## src/rtl/fifo_pkg.sv

```systemverilog
// Shared definitions for the FIFO family: read-mode constants and a
// constant-evaluable ceiling log2 used to size pointers and counts.
package fifo_pkg;

   localparam int unsigned FIFO_STD  = 0;
   localparam int unsigned FIFO_FWFT = 1;

   function automatic int unsigned clog2(input int unsigned value);
      int unsigned result;
      result = 0;
      while ((32'd1 << result) < value) begin
         result = result + 1;
      end
      return result;
   endfunction

endpackage

```

## src/rtl/fifo_ram.sv

```systemverilog
// Simple dual-port storage array: synchronous write port and
// asynchronous (combinational) read port.
module fifo_ram
   import fifo_pkg::*;
#(
   parameter int unsigned WIDTH = 32,
   parameter int unsigned DEPTH = 16,
   localparam int unsigned AW   = clog2(DEPTH)
) (
   input  logic             clk,
   input  logic             we,
   input  logic [AW-1:0]    waddr,
   input  logic [WIDTH-1:0] wdata,
   input  logic [AW-1:0]    raddr,
   output logic [WIDTH-1:0] rdata
);

   logic [WIDTH-1:0] mem [DEPTH];

   always_ff @(posedge clk) begin
      if (we) begin
         mem[waddr] <= wdata;
      end
   end

   assign rdata = mem[raddr];

endmodule

```

## src/rtl/param_fifo.sv

```systemverilog
// Parametrised single-clock FIFO with standard or first-word-fall-through
// read mode, registered threshold flags, sticky error flags and a flush.
module param_fifo
   import fifo_pkg::*;
#(
   parameter int unsigned WIDTH    = 32,
   parameter int unsigned DEPTH    = 16,
   parameter int unsigned FWFT     = FIFO_STD,
   parameter int unsigned AF_LEVEL = DEPTH - 2,
   parameter int unsigned AE_LEVEL = 2,
   localparam int unsigned AW      = clog2(DEPTH)
) (
   input  logic             clk,
   input  logic             reset_n,
   input  logic             clr,
   input  logic             we,
   input  logic [WIDTH-1:0] din,
   input  logic             re,
   output logic [WIDTH-1:0] dout,
   output logic             valid,
   output logic             empty,
   output logic             full,
   output logic             almost_empty,
   output logic             almost_full,
   output logic [AW:0]      count,
   output logic             overflow,
   output logic             underflow
);

   localparam logic [AW:0] AE_CNT  = (AW + 1)'(AE_LEVEL);
   localparam logic [AW:0] AF_CNT  = (AW + 1)'(AF_LEVEL);
   localparam logic [AW:0] ONE     = {{AW{1'b0}}, 1'b1};
   localparam logic        AF_INIT = (AF_LEVEL == 0);

   if (DEPTH < 2 || (DEPTH & (DEPTH - 1)) != 0) begin : g_bad_depth
      $error("param_fifo: DEPTH must be a power of two and at least 2");
   end
   if (!(AE_LEVEL < AF_LEVEL && AF_LEVEL <= DEPTH)) begin : g_bad_levels
      $error("param_fifo: thresholds must satisfy AE_LEVEL < AF_LEVEL <= DEPTH");
   end
   if (FWFT > FIFO_FWFT) begin : g_bad_mode
      $error("param_fifo: FWFT must be FIFO_STD or FIFO_FWFT");
   end

   logic [AW:0]      wr_ptr;
   logic [AW:0]      rd_ptr;
   logic [AW:0]      wr_ptr_nxt;
   logic [AW:0]      rd_ptr_nxt;
   logic [AW:0]      count_nxt;
   logic             rd_ok;
   logic             wr_ok;
   logic [WIDTH-1:0] rd_data;
   logic [WIDTH-1:0] dout_q;
   logic             valid_q;

   always_comb begin
      rd_ok      = re && !empty;
      wr_ok      = we && (!full || rd_ok);
      wr_ptr_nxt = wr_ptr + (wr_ok ? ONE : '0);
      rd_ptr_nxt = rd_ptr + (rd_ok ? ONE : '0);
      count_nxt  = count;
      if (wr_ok && !rd_ok) begin
         count_nxt = count + ONE;
      end else if (rd_ok && !wr_ok) begin
         count_nxt = count - ONE;
      end
   end

   // Flags are computed from next-state pointers/count so they are registered yet current.
   always_ff @(posedge clk or negedge reset_n) begin
      if (!reset_n) begin
         wr_ptr       <= '0;
         rd_ptr       <= '0;
         count        <= '0;
         empty        <= 1'b1;
         full         <= 1'b0;
         almost_empty <= 1'b1;
         almost_full  <= AF_INIT;
         overflow     <= 1'b0;
         underflow    <= 1'b0;
         valid_q      <= 1'b0;
         dout_q       <= '0;
      end else if (clr) begin
         wr_ptr       <= '0;
         rd_ptr       <= '0;
         count        <= '0;
         empty        <= 1'b1;
         full         <= 1'b0;
         almost_empty <= 1'b1;
         almost_full  <= AF_INIT;
         overflow     <= 1'b0;
         underflow    <= 1'b0;
         valid_q      <= 1'b0;
      end else begin
         wr_ptr       <= wr_ptr_nxt;
         rd_ptr       <= rd_ptr_nxt;
         count        <= count_nxt;
         empty        <= (wr_ptr_nxt == rd_ptr_nxt);
         full         <= (wr_ptr_nxt == {~rd_ptr_nxt[AW], rd_ptr_nxt[AW-1:0]});
         almost_empty <= (count_nxt <= AE_CNT);
         almost_full  <= (count_nxt >= AF_CNT);
         overflow     <= overflow | (we && !wr_ok);
         underflow    <= underflow | (re && !rd_ok);
         valid_q      <= rd_ok;
         if (rd_ok) begin
            dout_q <= rd_data;
         end
      end
   end

   fifo_ram #(
      .WIDTH(WIDTH),
      .DEPTH(DEPTH)
   ) u_ram (
      .clk  (clk),
      .we   (wr_ok && !clr),
      .waddr(wr_ptr[AW-1:0]),
      .wdata(din),
      .raddr(rd_ptr[AW-1:0]),
      .rdata(rd_data)
   );

   if (FWFT == FIFO_FWFT) begin : g_fwft
      // Storage is not reset, so the head word is masked to zero while empty.
      assign dout  = empty ? '0 : rd_data;
      assign valid = !empty;
   end else begin : g_std
      assign dout  = dout_q;
      assign valid = valid_q;
   end

endmodule

```

## config.mk

```make
export PLATFORM = asap7
export DESIGN_NAME = param_fifo
export DESIGN_NICKNAME = d
export VERILOG_FILES = /design/src/rtl/fifo_pkg.sv /design/src/rtl/fifo_ram.sv /design/src/rtl/param_fifo.sv
export SDC_FILE = /design/constraint.sdc
export NUM_CORES = 1
export LEC_CHECK = 0
export ABC_CLOCK_PERIOD_IN_PS = 380
export BUFFER_PORTS_ARGS = -buffer_cell BUFx2_ASAP7_75t_R
export CORE_MARGIN = 3
export CORE_UTILIZATION = 40
export CORNER = TC
export CTS_BUF_LIST = BUFx4_ASAP7_75t_R BUFx8_ASAP7_75t_R BUFx16f_ASAP7_75t_R
export DETAILED_ROUTE_END_ITERATION = 10
export PLACE_DENSITY_LB_ADDON = 0.15
export SLEW_MARGIN = 20
export SYNTH_ARGS = -nofsm -noshare
export SYNTH_HDL_FRONTEND = slang
export SYNTH_SLANG_ARGS = --single-unit
```

## constraint.sdc

```tcl
# times in ps, capacitances in fF
create_clock -name clk -period 380 [get_ports clk]
set_input_delay 57 -clock clk [delete_from_list [all_inputs] [get_ports clk]]
set_output_delay 57 -clock clk [all_outputs]
set_load 10 [all_outputs]
```

-- Word level (Yosys, flattened, before mapping)
Memories as Yosys holds them, arrays and structs flattened. A register that Yosys moved wholly into a read port is not among the register bits.
Cells that the tools add are included.
- divide/modulo/power cells: 0
- bitwise logic cells: 4
- reductions and logical operators: 15
- add/subtract/negate cells: 4
- multiply operators: 0
- shift-type cells: 0
- $lt $le $gt $ge: 2
- multiplexer cells: 16
- equality and inequality tests: 2
- operators with widths (operator ; number):
    2-to-1 mux 5 bit ; 5
    2-to-1 mux 1 bit ; 11
    adder 5 x 1 -> 5 bit ; 2
    == test 5 bit ; 2
    logical AND 1 bit ; 7
    zero test 1 bit ; 6
    adder 5 x 1 -> 5 bit, second input constant ; 1
    >= comparator 5 x 4 -> 1 bit, second input constant ; 1
    less-or-equal comparator 5 x 2 -> 1 bit, second input constant ; 1
    subtractor 5 x 1 -> 5 bit, second input constant ; 1
    NOT 1 bit ; 2
    bitwise OR 1 bit ; 2
    AND reduction 2 bit ; 1
    logical OR 1 bit ; 1
- memories kept: 1
- memory bits (writable): 512
- bits in read-only memories: 0
- input bits: 37
- latch bits: 0
- word-level logic and storage cells: 54
- register bits: 22
- memories (memory ; words ; bits a word ; rd ports ; clocked after memory_dff ; wr ports ; RTL line ; text):
    u_ram.mem ; 16 ; 32 ; 1 ; 1 ; 1 ; fifo_ram.sv:18 ; logic [WIDTH-1:0] mem [DEPTH];

-- Logic depth before layout (Yosys ltp)
Gate-level depths: netlist of the first run.
- depth in word-level cells: 10
- depth in mapped cells: 8

-- Hierarchy
From an unflattened synthesis of the first run, not the netlist that was laid out.
- cell total of the unflattened synthesis: 2944
- area, all modules: 384.300 µm²
- modules (own cells, without submodules) (module ; cells an instance ; area each (µm²) ; times used):
    fifo_ram ; 2673 ; 344.963 ; 1
    param_fifo ; 271 ; 39.337 ; 1

-- Worst setup path after synthesis of the first run
No wires, ideal clock.
- path kind: register to register
- start point: register empty
- end point: register full
- cell stages (with the launch flop): 7
- buffers on the path: 0
- slack: 91.0 ps
- period minus slack after synthesis: 289.0 ps
- arrival time: 269.1 ps
- cells stage by stage: DFFASRHQNx1 AO21x2 AND3x4 XNOR2x2 XNOR2x2 AND4x1 AND3x2
- word-level cells in the longest chain between the ends: 8
- elaborated cells between the ends (all ways): 11
- RTL lines (what ; RTL line ; text):
    start: declaration ; param_fifo.sv:21 ; output logic empty,
    start signal: assignment ; param_fifo.sv:98 ; empty <= (wr_ptr_nxt == rd_ptr_nxt);
    zero test 1 bit (*) ; param_fifo.sv:57 ; rd_ok = re && !empty;
    logical AND 1 bit (*) ; param_fifo.sv:57 ;
    logical OR 1 bit ; param_fifo.sv:58 ; wr_ok = we && (!full || rd_ok);
    logical AND 1 bit ; param_fifo.sv:58 ;
    2-to-1 mux 1 bit ; param_fifo.sv:59 ; wr_ptr_nxt = wr_ptr + (wr_ok ? ONE : '0);
    adder 5 x 1 -> 5 bit ; param_fifo.sv:59 ;
    == test 5 bit (*) ; param_fifo.sv:99 ; full <= (wr_ptr_nxt == {~rd_ptr_nxt[AW], rd_ptr_nxt[AW-1:0]});
    2-to-1 mux 1 bit (*) ; param_fifo.sv:83 ; end else if (clr) begin
    end signal: assignment ; param_fifo.sv:99 ;
    end: declaration ; param_fifo.sv:22 ; output logic full,
Mark *: on every way between the ends. The rest lies on a longest branch, timed or not.

==> flow_metrics.env, run 1 <==
export IMPL_m4_length_um=598
export IMPL_crit_path_end_kind="flop"
export IMPL_wl_per_cell_um=2.685
export IMPL_dr_wl_m3_um=4110
export IMPL_nets=2941
export IMPL_fin_ws_ps=30.39
export IMPL_netlist_instances=2899
export IMPL_drive_above_1_share=0.2102
export IMPL_start_kind="flop"
export IMPL_cts_root_buf="BUFx8"
export IMPL_mostFrequentLayoutCell="AO21x1"
export IMPL_num_fill_cells=4527
export IMPL_final_cell_mix="AO21x1, NOR2x1, DFFHQNx1"
export IMPL_synthTopCellsByArea="DFFHQNx1, AO21x1, NOR2x1"
export IMPL_async_flop_share=0.09541
export IMPL_clockPowerShare=0.289
export IMPL_dieArea_sq_mm=0.001339
export IMPL_post_place_ws_ps=49.59
export IMPL_viasPerCell=7.569
export IMPL_criticalPathCategory="flop to flop"
export IMPL_fin_crit_ps=349.6
export IMPL_netlist_area_leader_share=0.3986
export IMPL_finalCritPeriodShare=0.9200
export IMPL_antenna_left=0
export IMPL_syn_area_per_cell_sq_um=0.1292
export IMPL_drc=0
export IMPL_hold_path_class="input pin to flop"
export IMPL_comb_power_share=0.229
export IMPL_postCtsSetupBuffers=0
export IMPL_hold_violations=0
export IMPL_synth_distinct_cells=38
export IMPL_grt_max_degree=75
export IMPL_rsz0062_at_grt="no"
export IMPL_syn_to_final_growth_pct=4.932
export IMPL_rows=112
export IMPL_io_pins=81
export IMPL_grt_pass1_vias=21860
export IMPL_cts_made_buffers=34
export IMPL_cts_resized_gates=0
export IMPL_clkLatencyLatePin_ps=95
export IMPL_top_layer="M5"
export IMPL_routabilityCongestion=0.5628
export IMPL_synth_area_sq_um=374.5
export IMPL_arrival_ps=431
export IMPL_status="finished, final reports clean"
export IMPL_cts_tree="built"
export IMPL_ys_ff_latch=566
export IMPL_dp_hpwl_um=5319
export IMPL_seq_area_frac_synth=0.4533
export IMPL_clkTransAtPathRegs_ps=20
export IMPL_maxSlewHeadroom=0.4508
export IMPL_grt_ovfl_total=0
export IMPL_num_antenna_cells=0
export IMPL_register_area_sq_um=169.8
export IMPL_switching_share=0.2924
export IMPL_fin_tns_setup_ps=0
export IMPL_yosysTopAreaCell="DFFHQNx1"
export IMPL_die_y_um=36.60
export IMPL_drv_cap=0
export IMPL_pwr_share_seq=0.482
export IMPL_yosysWarnings=1
export IMPL_p_int_uw=3314
export IMPL_drtIter0Drc=551
export IMPL_max_freq_ghz=2.860
export IMPL_drv_slew=0
export IMPL_initial_core_util=0.4052
export IMPL_cts_sinks=566
export IMPL_grt_pass1_wl_um=12790
export IMPL_clockBufferDepth=3
export IMPL_die_x_um=36.60
export IMPL_synthFlopType="DFFHQNx1"
export IMPL_setup_viol=0
export IMPL_ir_drop_mv=5.279
export IMPL_power_switching_uw=1369
export IMPL_p_leak_uw=0.3563
export IMPL_tightest_slew_ps=175.7
export IMPL_core_area_sq_um=924.3
export IMPL_vias=24310
export IMPL_p_per_area_mw_per_mm2=11920
export IMPL_multi_input_area_sq_um=170.0
export IMPL_grt_total_usage=0.07476
export IMPL_required_ps=461
export IMPL_reg2reg_slack_ps=30
export IMPL_h_tree_depth=2
export IMPL_wl_um=8622
export IMPL_io_buffers=80
export IMPL_m2_length_um=3709
export IMPL_first_pass_iters=4
export IMPL_path_max_fanout=48
export IMPL_clock_skew_ps=9.927
export IMPL_cts_hold_buffers=7
-- area by class of cell --
class                           instances  area share
Timing Repair Buffer                  163     0.03910
Sequential cell                       566      0.4320
Tap cell                              281     0.02085
Tie cell                               54    0.006010
Clock inverter                         16    0.004341
Multi-Input combinational cell       1790      0.4327
Inverter                              295     0.03306
Clock buffer                           46     0.03198
-- stage by stage --
| stage | std cells | power, uW | instance area (sq um) | hold WS (ps) | util |
|---|---|---|---|---|---|
| floorplan | 2952 | 3215 | 376.8 | 30.33 | - |
| global placement | 3141 | 3386 | 378.1 | 67.26 | 0.4091 |
| detailed placement | 3141 | 3390 | 378.1 | 67.58 | 0.4091 |
| CTS | 3210 | 4719 | 392.9 | 0.2134 | 0.4251 |
| global route | 3211 | 4816 | 393.0 | 0.6620 | 0.4252 |
| finish | 3211 | 4683 | 393.0 | 6.845 | 0.4252 |
-- power groups by stage --
stage / Combinational (uW) / Clock [uW] / Sequential (uW)
4_1_cts: 1080 / 1380 / 2260
3_3_place_gp: 1070 / 0 / 2310
3_5_place_dp: 1080 / 0 / 2310
2_1_floorplan: 917 / 0 / 2300
6_report: 1070 / 1360 / 2250
5_1_grt: 1130 / 1420 / 2260
-- cell families (layout without fill, tap and decap cells) --
kind of cell	Yosys count	count (layout)	share of synthesized area
AOI/OAI and AO/OA	889	889	0.2370
xor gates and xnor gates	20	20	0.008603
buffers and inverters	542	520	0.09257
DFF	566	566	0.4533
other	1	54	0.0001168
and+or+nand+nor	881	881	0.2084
-- worst max-delay path: stages (launching register included) --
cell	delay (ps)
DFFASRHQNx1	86
BUFx6f	44
BUFx6f	43
NAND2x1	15
OA211x2	38
OA33x2	39
AO21x1	23
OA21x2	18
-- sequential cells by signal, indices dropped and copies added (netlist names) --
signal,cells
wr_ptr,5
full,1
almost_empty,1
overflow,1
count,5
valid,1
rd_ptr,5
almost_full,1
u_ram.mem,512
underflow,1
empty,1
dout,32
-- cells in the mapped netlist (2+ instances only) --
cell type / count
AND2x2: 25
AND2x4: 2
AND3x1: 10
AND3x4: 2
AND4x1: 5
AO21x1: 549
AO22x1: 2
AO33x2: 9
AOI21x1: 2
BUFx2: 146
BUFx3: 49
BUFx4f: 26
BUFx5: 2
BUFx6f: 24
DFFASRHQNx1: 54
DFFHQNx1: 512
INVx1: 292
INVx2: 2
NAND2x1: 286
NOR2x1: 520
OA211x2: 238
OA21x2: 40
OA33x2: 46
OR2x2: 2
OR3x1: 6
OR4x1: 11
OR5x1: 9
XNOR2x2: 17
XOR2x2: 2
-- layer usage --
| layer | track usage | up-vias |
|---|---|---|
| M7 | 0 | - |
| M6 | 0 | 0 |
| M5 | 0.01278 | 0 |
| M4 | 0.01380 | 124 |
| M3 | 0.1533 | 1028 |
| M2 | 0.1809 | 13650 |
| M1 | - | 9506 |
-- worst paths after layout --
check,startpoint,endpoint,depth (start not counted)
min in group asynchronous,reset_n,count[3],3
max in group asynchronous,reset_n,dout[23],4
min,din[17],u_ram.mem[6][17],2
max,rd_ptr[1],dout[15],7
max reg2reg,rd_ptr[1],dout[15],7
min reg2reg,u_ram.mem[1][14],u_ram.mem[1][14],2
Note: power is estimated with default switching activity, not from simulation.
==> run 2: changes to the inputs <==
Settings changed: ABC_CLOCK_PERIOD_IN_PS 380 to 300, MAX_ROUTING_LAYER set to M5.
Clock period 380 ps to 300 ps, I/O delays scaled along.
==> run 2 against run 1 <==
  * The run now ends with setup timing unresolved
  * Largest cell class unchanged
  * Largest power group unchanged
  * Register-to-register slack worse by 34 ps
  * Non-clock buffer count up 104
  * Clock skew down 0.15 ps
  * Global-route usage up 2.5 points
  * Via count up 3.0%
  * Clock power up 24%
  * Final cell count up 3.3%
==> flow_metrics.env, run 2 (synthesis results as in run 1) <==
export IMPL_dp_hpwl_um=5538
export IMPL_rsz0062_at_grt="yes"
export IMPL_clkTransAtPathRegs_ps=18
export IMPL_status="finished with violations"
export IMPL_clockBufferDepth=3
export IMPL_first_pass_iters=5
export IMPL_wl_per_cell_um=2.777
export IMPL_drc=0
export IMPL_clockPowerShare=0.281
export IMPL_grt_pass1_wl_um=13060
export IMPL_design_area_sq_um=411.6
export IMPL_comb_power_share=0.240
export IMPL_hold_path_class="input pin to async pin"
export IMPL_largest_reg_flops=512
export IMPL_pwr_share_seq=0.479
export IMPL_syn_to_final_growth_pct=9.900
export IMPL_fin_util=0.4453
export IMPL_m2_length_um=3979
export IMPL_p_int_uw=4194
export IMPL_path_max_fanout=37
export IMPL_grt_max_degree=59
export IMPL_reg2reg_from="rd_ptr[0]"
export IMPL_cts_tree="built"
export IMPL_h_tree_depth=2
export IMPL_start_kind="flop"
export IMPL_vias=25030
export IMPL_wl_um=9209
export IMPL_tightest_slew_ps=99.86
export IMPL_clkLatencyLatePin_ps=94
export IMPL_routabilityCongestion=0.5939
export IMPL_core_area_sq_um=924.3
export IMPL_drtIter0Drc=786
export IMPL_dieArea_sq_mm=0.001339
export IMPL_max_freq_ghz=3.289
export IMPL_switching_share=0.2970
export IMPL_fin_ws_ps=-4.036
export IMPL_num_antenna_cells=0
export IMPL_cts_sinks=566
export IMPL_ff2ff_path_depth=7
export IMPL_initial_core_util=0.4052
export IMPL_clock_skew_ps=9.780
export IMPL_grt_pass1_vias=21950
export IMPL_io_buffers=80
export IMPL_fin_tns_setup_ps=-24.98
export IMPL_reg2reg_to="dout[12]"
export IMPL_reg2reg_slack_ps=-4
export IMPL_place_area_sq_um=384.7
export IMPL_drive_above_1_share=0.2458
export IMPL_cts_root_buf="BUFx8"
export IMPL_p_total_uw=5967
export IMPL_largest_register="u_ram.mem"
export IMPL_hold_violations=0
export IMPL_grt_total_usage=0.09939
export IMPL_antenna_left=0
export IMPL_power_switching_uw=1772
export IMPL_setup_viol=8
export IMPL_post_place_ws_ps=-3.289
export IMPL_multi_input_area_sq_um=171.7
export IMPL_viasPerCell=7.547
export IMPL_p_per_area_mw_per_mm2=14500
export IMPL_rows=112
export IMPL_m4_length_um=609
export IMPL_fin_crit_ps=304.0
export IMPL_io_pins=81
export IMPL_required_ps=383
export IMPL_register_area_sq_um=169.8
export IMPL_criticalPathCategory="flop to flop"
export IMPL_crit_path_end_kind="flop"
export IMPL_p_leak_uw=0.4008
export IMPL_cts_made_buffers=34
export IMPL_nets=3046
export IMPL_die_x_um=36.60
export IMPL_num_fill_cells=4493
export IMPL_dr_wl_m3_um=4433
export IMPL_drv_slew=0
export IMPL_maxSlewHeadroom=0.6879
export IMPL_mostFrequentLayoutCell="AO21x1"
export IMPL_violations="setup timing"
export IMPL_drv_cap=0
export IMPL_final_cell_mix="AO21x1, NOR2x1, DFFHQNx1"
export IMPL_die_y_um=36.60
export IMPL_ir_drop_mv=5.119
export IMPL_grt_ovfl_total=0
export IMPL_finalCritPeriodShare=1.013
export IMPL_arrival_ps=387
==> run 2: final cells by class <==
class	instances	share of cell area
Tie cell	54	0.005738
Clock inverter	17	0.005703
Sequential cell	566	0.4125
Tap cell	281	0.01991
Multi-Input combinational cell	1791	0.4172
Inverter	295	0.03220
Clock buffer	45	0.02869
Timing Repair Buffer	267	0.07814
==> run 2: critical path: stages (launching register included) <==
cell and delay [ps]:
DFFASRHQNx1 64, BUFx6f 29, CKINVDCx8 18, BUFx12f 27
OA211x2 50, OA33x2 41, AO21x1 25, OA21x2 19
==> run 2: power groups by stage <==
stage / Sequential [uW] / Combinational, uW / Clock, uW
floorplan: 2910 / 1160 / 0
global placement: 2930 / 1380 / 0
detailed placement: 2930 / 1390 / 0
CTS: 2860 / 1410 / 1700
global route: 2870 / 1500 / 1760
finish: 2860 / 1430 / 1680
==> run 2: metal layers <==
metal,track usage,share of wire,vias up
M4,0.01318,0.066,146
M5,0.01237,0.020,0
M2,0.1868,0.43,14040
M6,-,0,0
M1,-,-,9717
M7,-,0,-
M3,0.1564,0.48,1127
==> run 2: what timing repair did <==
| item | 4_1_cts | 5_1_grt |
|---|---|---|
| resized for setup | 15 | 95 |
| setup buffers | 10 | 7 |
| cloned | 1 | 16 |
| pin swaps | 0 | 37 |
| hold buffers | 38 | 0 |
| endpoints found under the hold margin | 535 | 0 |
| setup endpoints to repair | 59 | 212 |
==> run 2: worst max-delay path by stage <==
stage / start / to / slack, ps / cells past startpoint
floorplan: empty / full / 11 / 6
global placement: rd_ptr[1] / dout[15] / -3 / 7
detailed placement: rd_ptr[0] / dout[9] / -3 / 7
CTS: rd_ptr[0] / full / -0.3 / 7
global route: rd_ptr[0] / dout[9] / -17 / 7
finish: rd_ptr[0] / dout[12] / -4 / 7
==> run 2: through the flow <==
step                hold WS [ps]  instances
floorplan                  18.33       2952
CTS                        3.498       3294
detailed placement         64.25       3183
global placement           64.62       3183
finish                     9.104       3316
global route               4.133       3316
==> run 3: changes to the inputs <==
Settings changed: ABC_AREA set to 1, PLACE_DENSITY_LB_ADDON 0.15 to not set.
==> run 3 against run 2 <==
  * The flow still finishes with violations (setup timing)
  * Final cell count grew 5.7%
  * Clock-buffer cell count up 3
  * Via count up 9.0%
  * Core utilization grew 2.8 points
  * Non-clock buffer count increased by 165
  * Largest power group unchanged
==> flow_metrics.env, run 3 <==
export IMPL_status="finished with violations"
export IMPL_violations="setup timing"
export IMPL_hold_path_class="input pin to flop"
export IMPL_cts_sinks=566
export IMPL_crit_chain="NAND2x2 -> AOI21x1 -> AND3x1 -> BUFx6f -> NAND2x2 -> BUFx12f -> NAND2x1 -> OA21x2"
export IMPL_num_antenna_cells=0
export IMPL_synth_comb_area_leader="compound AO/OA/AOI/OAI gates"
export IMPL_synthFlopType="DFFHQNx1"
export IMPL_core_area_sq_um=942.4
export IMPL_syn_area_per_cell_sq_um=0.1309
export IMPL_cts_tree="built"
export IMPL_drc=0
export IMPL_p_per_area_mw_per_mm2=14250
export IMPL_cts_root_buf="BUFx8"
export IMPL_critical_path_slowest_cell="DFFASRHQNx1"
export IMPL_hold_violations=0
export IMPL_arrival_ps=399
export IMPL_io_pins=81
export IMPL_drtIter0Drc=503
export IMPL_rsz0062_at_grt="yes"
export IMPL_clockBufferDepth=3
export IMPL_grt_total_usage=0.1030
export IMPL_synth_simple_area_share=0.1718
export IMPL_netlist_area_leader_share=0.3896
export IMPL_synthAdderAreaFrac=0
export IMPL_dr_wl_m3_um=4993
export IMPL_criticalPathCategory="flop to flop"
export IMPL_wl_um=10240
export IMPL_largest_reg_flops=512
export IMPL_syn_to_final_growth_pct=16.44
export IMPL_reg2reg_to="u_ram.mem[4][18]"
export IMPL_ys_ff_latch=566
export IMPL_clkLatencyLatePin_ps=105
export IMPL_antenna_left=0
export IMPL_final_cell_mix="AO21x1, DFFHQNx1, OA21x2"
export IMPL_max_freq_ghz=3.183
export IMPL_post_place_ws_ps=-9.536
export IMPL_min_path_cells=3
export IMPL_dp_hpwl_um=5967
export IMPL_yosysTopAreaCell="DFFHQNx1"
export IMPL_routabilityCongestion=0.6090
export IMPL_m2_length_um=4185
export IMPL_wl_per_cell_um=2.922
export IMPL_cp_depth=8
export IMPL_maxSlewHeadroom=0.6283
export IMPL_reg2reg_from="empty"
export IMPL_first_pass_iters=4
export IMPL_drv_cap=0
export IMPL_hp_start="din[10]"
export IMPL_dieArea_sq_mm=0.001365
export IMPL_yosysWarnings=1
export IMPL_finalCritPeriodShare=1.047
export IMPL_holdPathEnd="u_ram.mem[15][10]"
export IMPL_netlist_instances=2927
export IMPL_ff2ff_path_depth=8
export IMPL_grt_max_degree=61
export IMPL_synth_xor_area_frac=0.007534
export IMPL_clkTransAtPathRegs_ps=21
export IMPL_rows=113
export IMPL_multi_input_area_sq_um=185.8
export IMPL_nets=3234
export IMPL_grt_ovfl_total=0
export IMPL_fin_tns_setup_ps=-1317
export IMPL_tightest_slew_ps=119.0
export IMPL_cpPeakStageDelay_ps=73
export IMPL_p_leak_uw=0.4960
export IMPL_num_fill_cells=4532
export IMPL_grt_pass1_wl_um=13820
export IMPL_clock_skew_ps=12.60
export IMPL_die_y_um=36.95
export IMPL_seq_area_frac_synth=0.4430
export IMPL_h_tree_depth=1
export IMPL_cts_made_buffers=31
export IMPL_initial_core_util=0.4066
export IMPL_io_buffers=80
export IMPL_crit_path_end_kind="flop"
export IMPL_viasPerCell=7.783
export IMPL_register_area_sq_um=169.8
export IMPL_mostFrequentLayoutCell="AO21x1"
export IMPL_synth_compound_area_share=0.2958
export IMPL_drv_slew=0
export IMPL_start_kind="flop"
export IMPL_fin_crit_ps=314.2
export IMPL_die_x_um=36.95
export IMPL_drive_above_1_share=0.3369
export IMPL_synth_area_sq_um=383.2
export IMPL_largest_register="u_ram.mem"
export IMPL_critPathBufInv=2
export IMPL_async_flop_share=0.09541
export IMPL_cpMostUsedCell="NAND2x2"
export IMPL_vias=27270
export IMPL_crit_family="simple AND/OR/NAND/NOR gates"
export IMPL_synth_distinct_cells=30
export IMPL_reg2reg_slack_ps=-14
export IMPL_m4_length_um=880
export IMPL_synth_most_common_cell="AO21x1"
export IMPL_grt_pass1_vias=23440
export IMPL_setup_viol=293
export IMPL_synthTopCellsByArea="DFFHQNx1, AO21x1, OA21x2"
export IMPL_path_max_fanout=23
export IMPL_fin_ws_ps=-14.17
export IMPL_required_ps=385
export IMPL_ir_drop_mv=5.700
export IMPL_synth_commonest_cells="AO21x1, DFFHQNx1, OA21x2"
[run 3: through the flow]
step	utilization	instances	cell area [sq um]	power [uW]	hold slack, ps
after floorplan	-	2980	385.5	4263	18.33
after global placement	0.4213	3252	397.0	4557	59.02
after detailed placement	0.4213	3252	397.0	4567	58.78
after CTS	0.4473	3403	421.5	6215	0.3274
after global routing	0.4735	3504	446.2	6520	1.141
final	0.4735	3504	446.2	6360	6.535
[run 3: what timing repair did]
item | in CTS | in global routing
cloned | 8 | 47
endpoints found under the hold margin | 456 | 6
pin swaps | 9 | 38
hold buffers | 73 | 2
setup buffers | 13 | 53
resized for setup | 72 | 253
endpoints found under the setup margin | 215 | 502
[run 3: how the worst max path moves through the flow]
stage,startpoint,end,slack (ps)
after floorplan,full,u_ram.mem[1][16],3
after global placement,empty,u_ram.mem[9][15],-7
after detailed placement,empty,u_ram.mem[9][15],-10
after CTS,empty,u_ram.mem[8][18],-10
after global routing,empty,u_ram.mem[4][18],-22
final,empty,u_ram.mem[4][18],-14
[run 3: cells by family after synthesis]
group                  after synthesis
XOR/XNOR                            18
flip-flops                         566
AND/OR/NAND/NOR                    735
buffers and inverters              449
other                                1
AO/OA/AOI/OAI                     1158
[run 3: report_power, final]
group / internal, uW / total (uW) / leakage (uW) / switching [uW]
Combinational: 861 / 1790 / 0.356 / 926
Sequential: 2700 / 2910 / 0.121 / 210
Clock: 869 / 1670 / 0.0198 / 797
[run 3: cell type report]
class | instances | area share
inverters | 200 | 0.02059
clock buffers | 48 | 0.02764
flip-flops and latches | 566 | 0.3805
multi-input cells | 1911 | 0.4165
clock inverters | 9 | 0.002124
tie cells | 54 | 0.005294
repair inverters | 1 | 0.0004901
well taps | 283 | 0.01849
repair buffers | 432 | 0.1284
[run 3: worst register-to-register path, stage by stage, from the launching register on]
cell,delay [ps]
DFFASRHQNx1,73
NAND2x2,17
AOI21x1,30
AND3x1,37
BUFx6f,23
NAND2x2,27
BUFx12f,38
NAND2x1,26
OA21x2,23
[run 3: per-layer routing]
| metal | share of wire | vias to the layer above | global-route usage |
|---|---|---|---|
| M7 | 0 | - | - |
| M6 | 0 | 0 | - |
| M5 | 0.017 | 0 | 0.009738 |
| M4 | 0.086 | 133 | 0.01382 |
| M3 | 0.49 | 1457 | 0.1642 |
| M2 | 0.41 | 15540 | 0.1940 |
| M1 | - | 10140 | - |
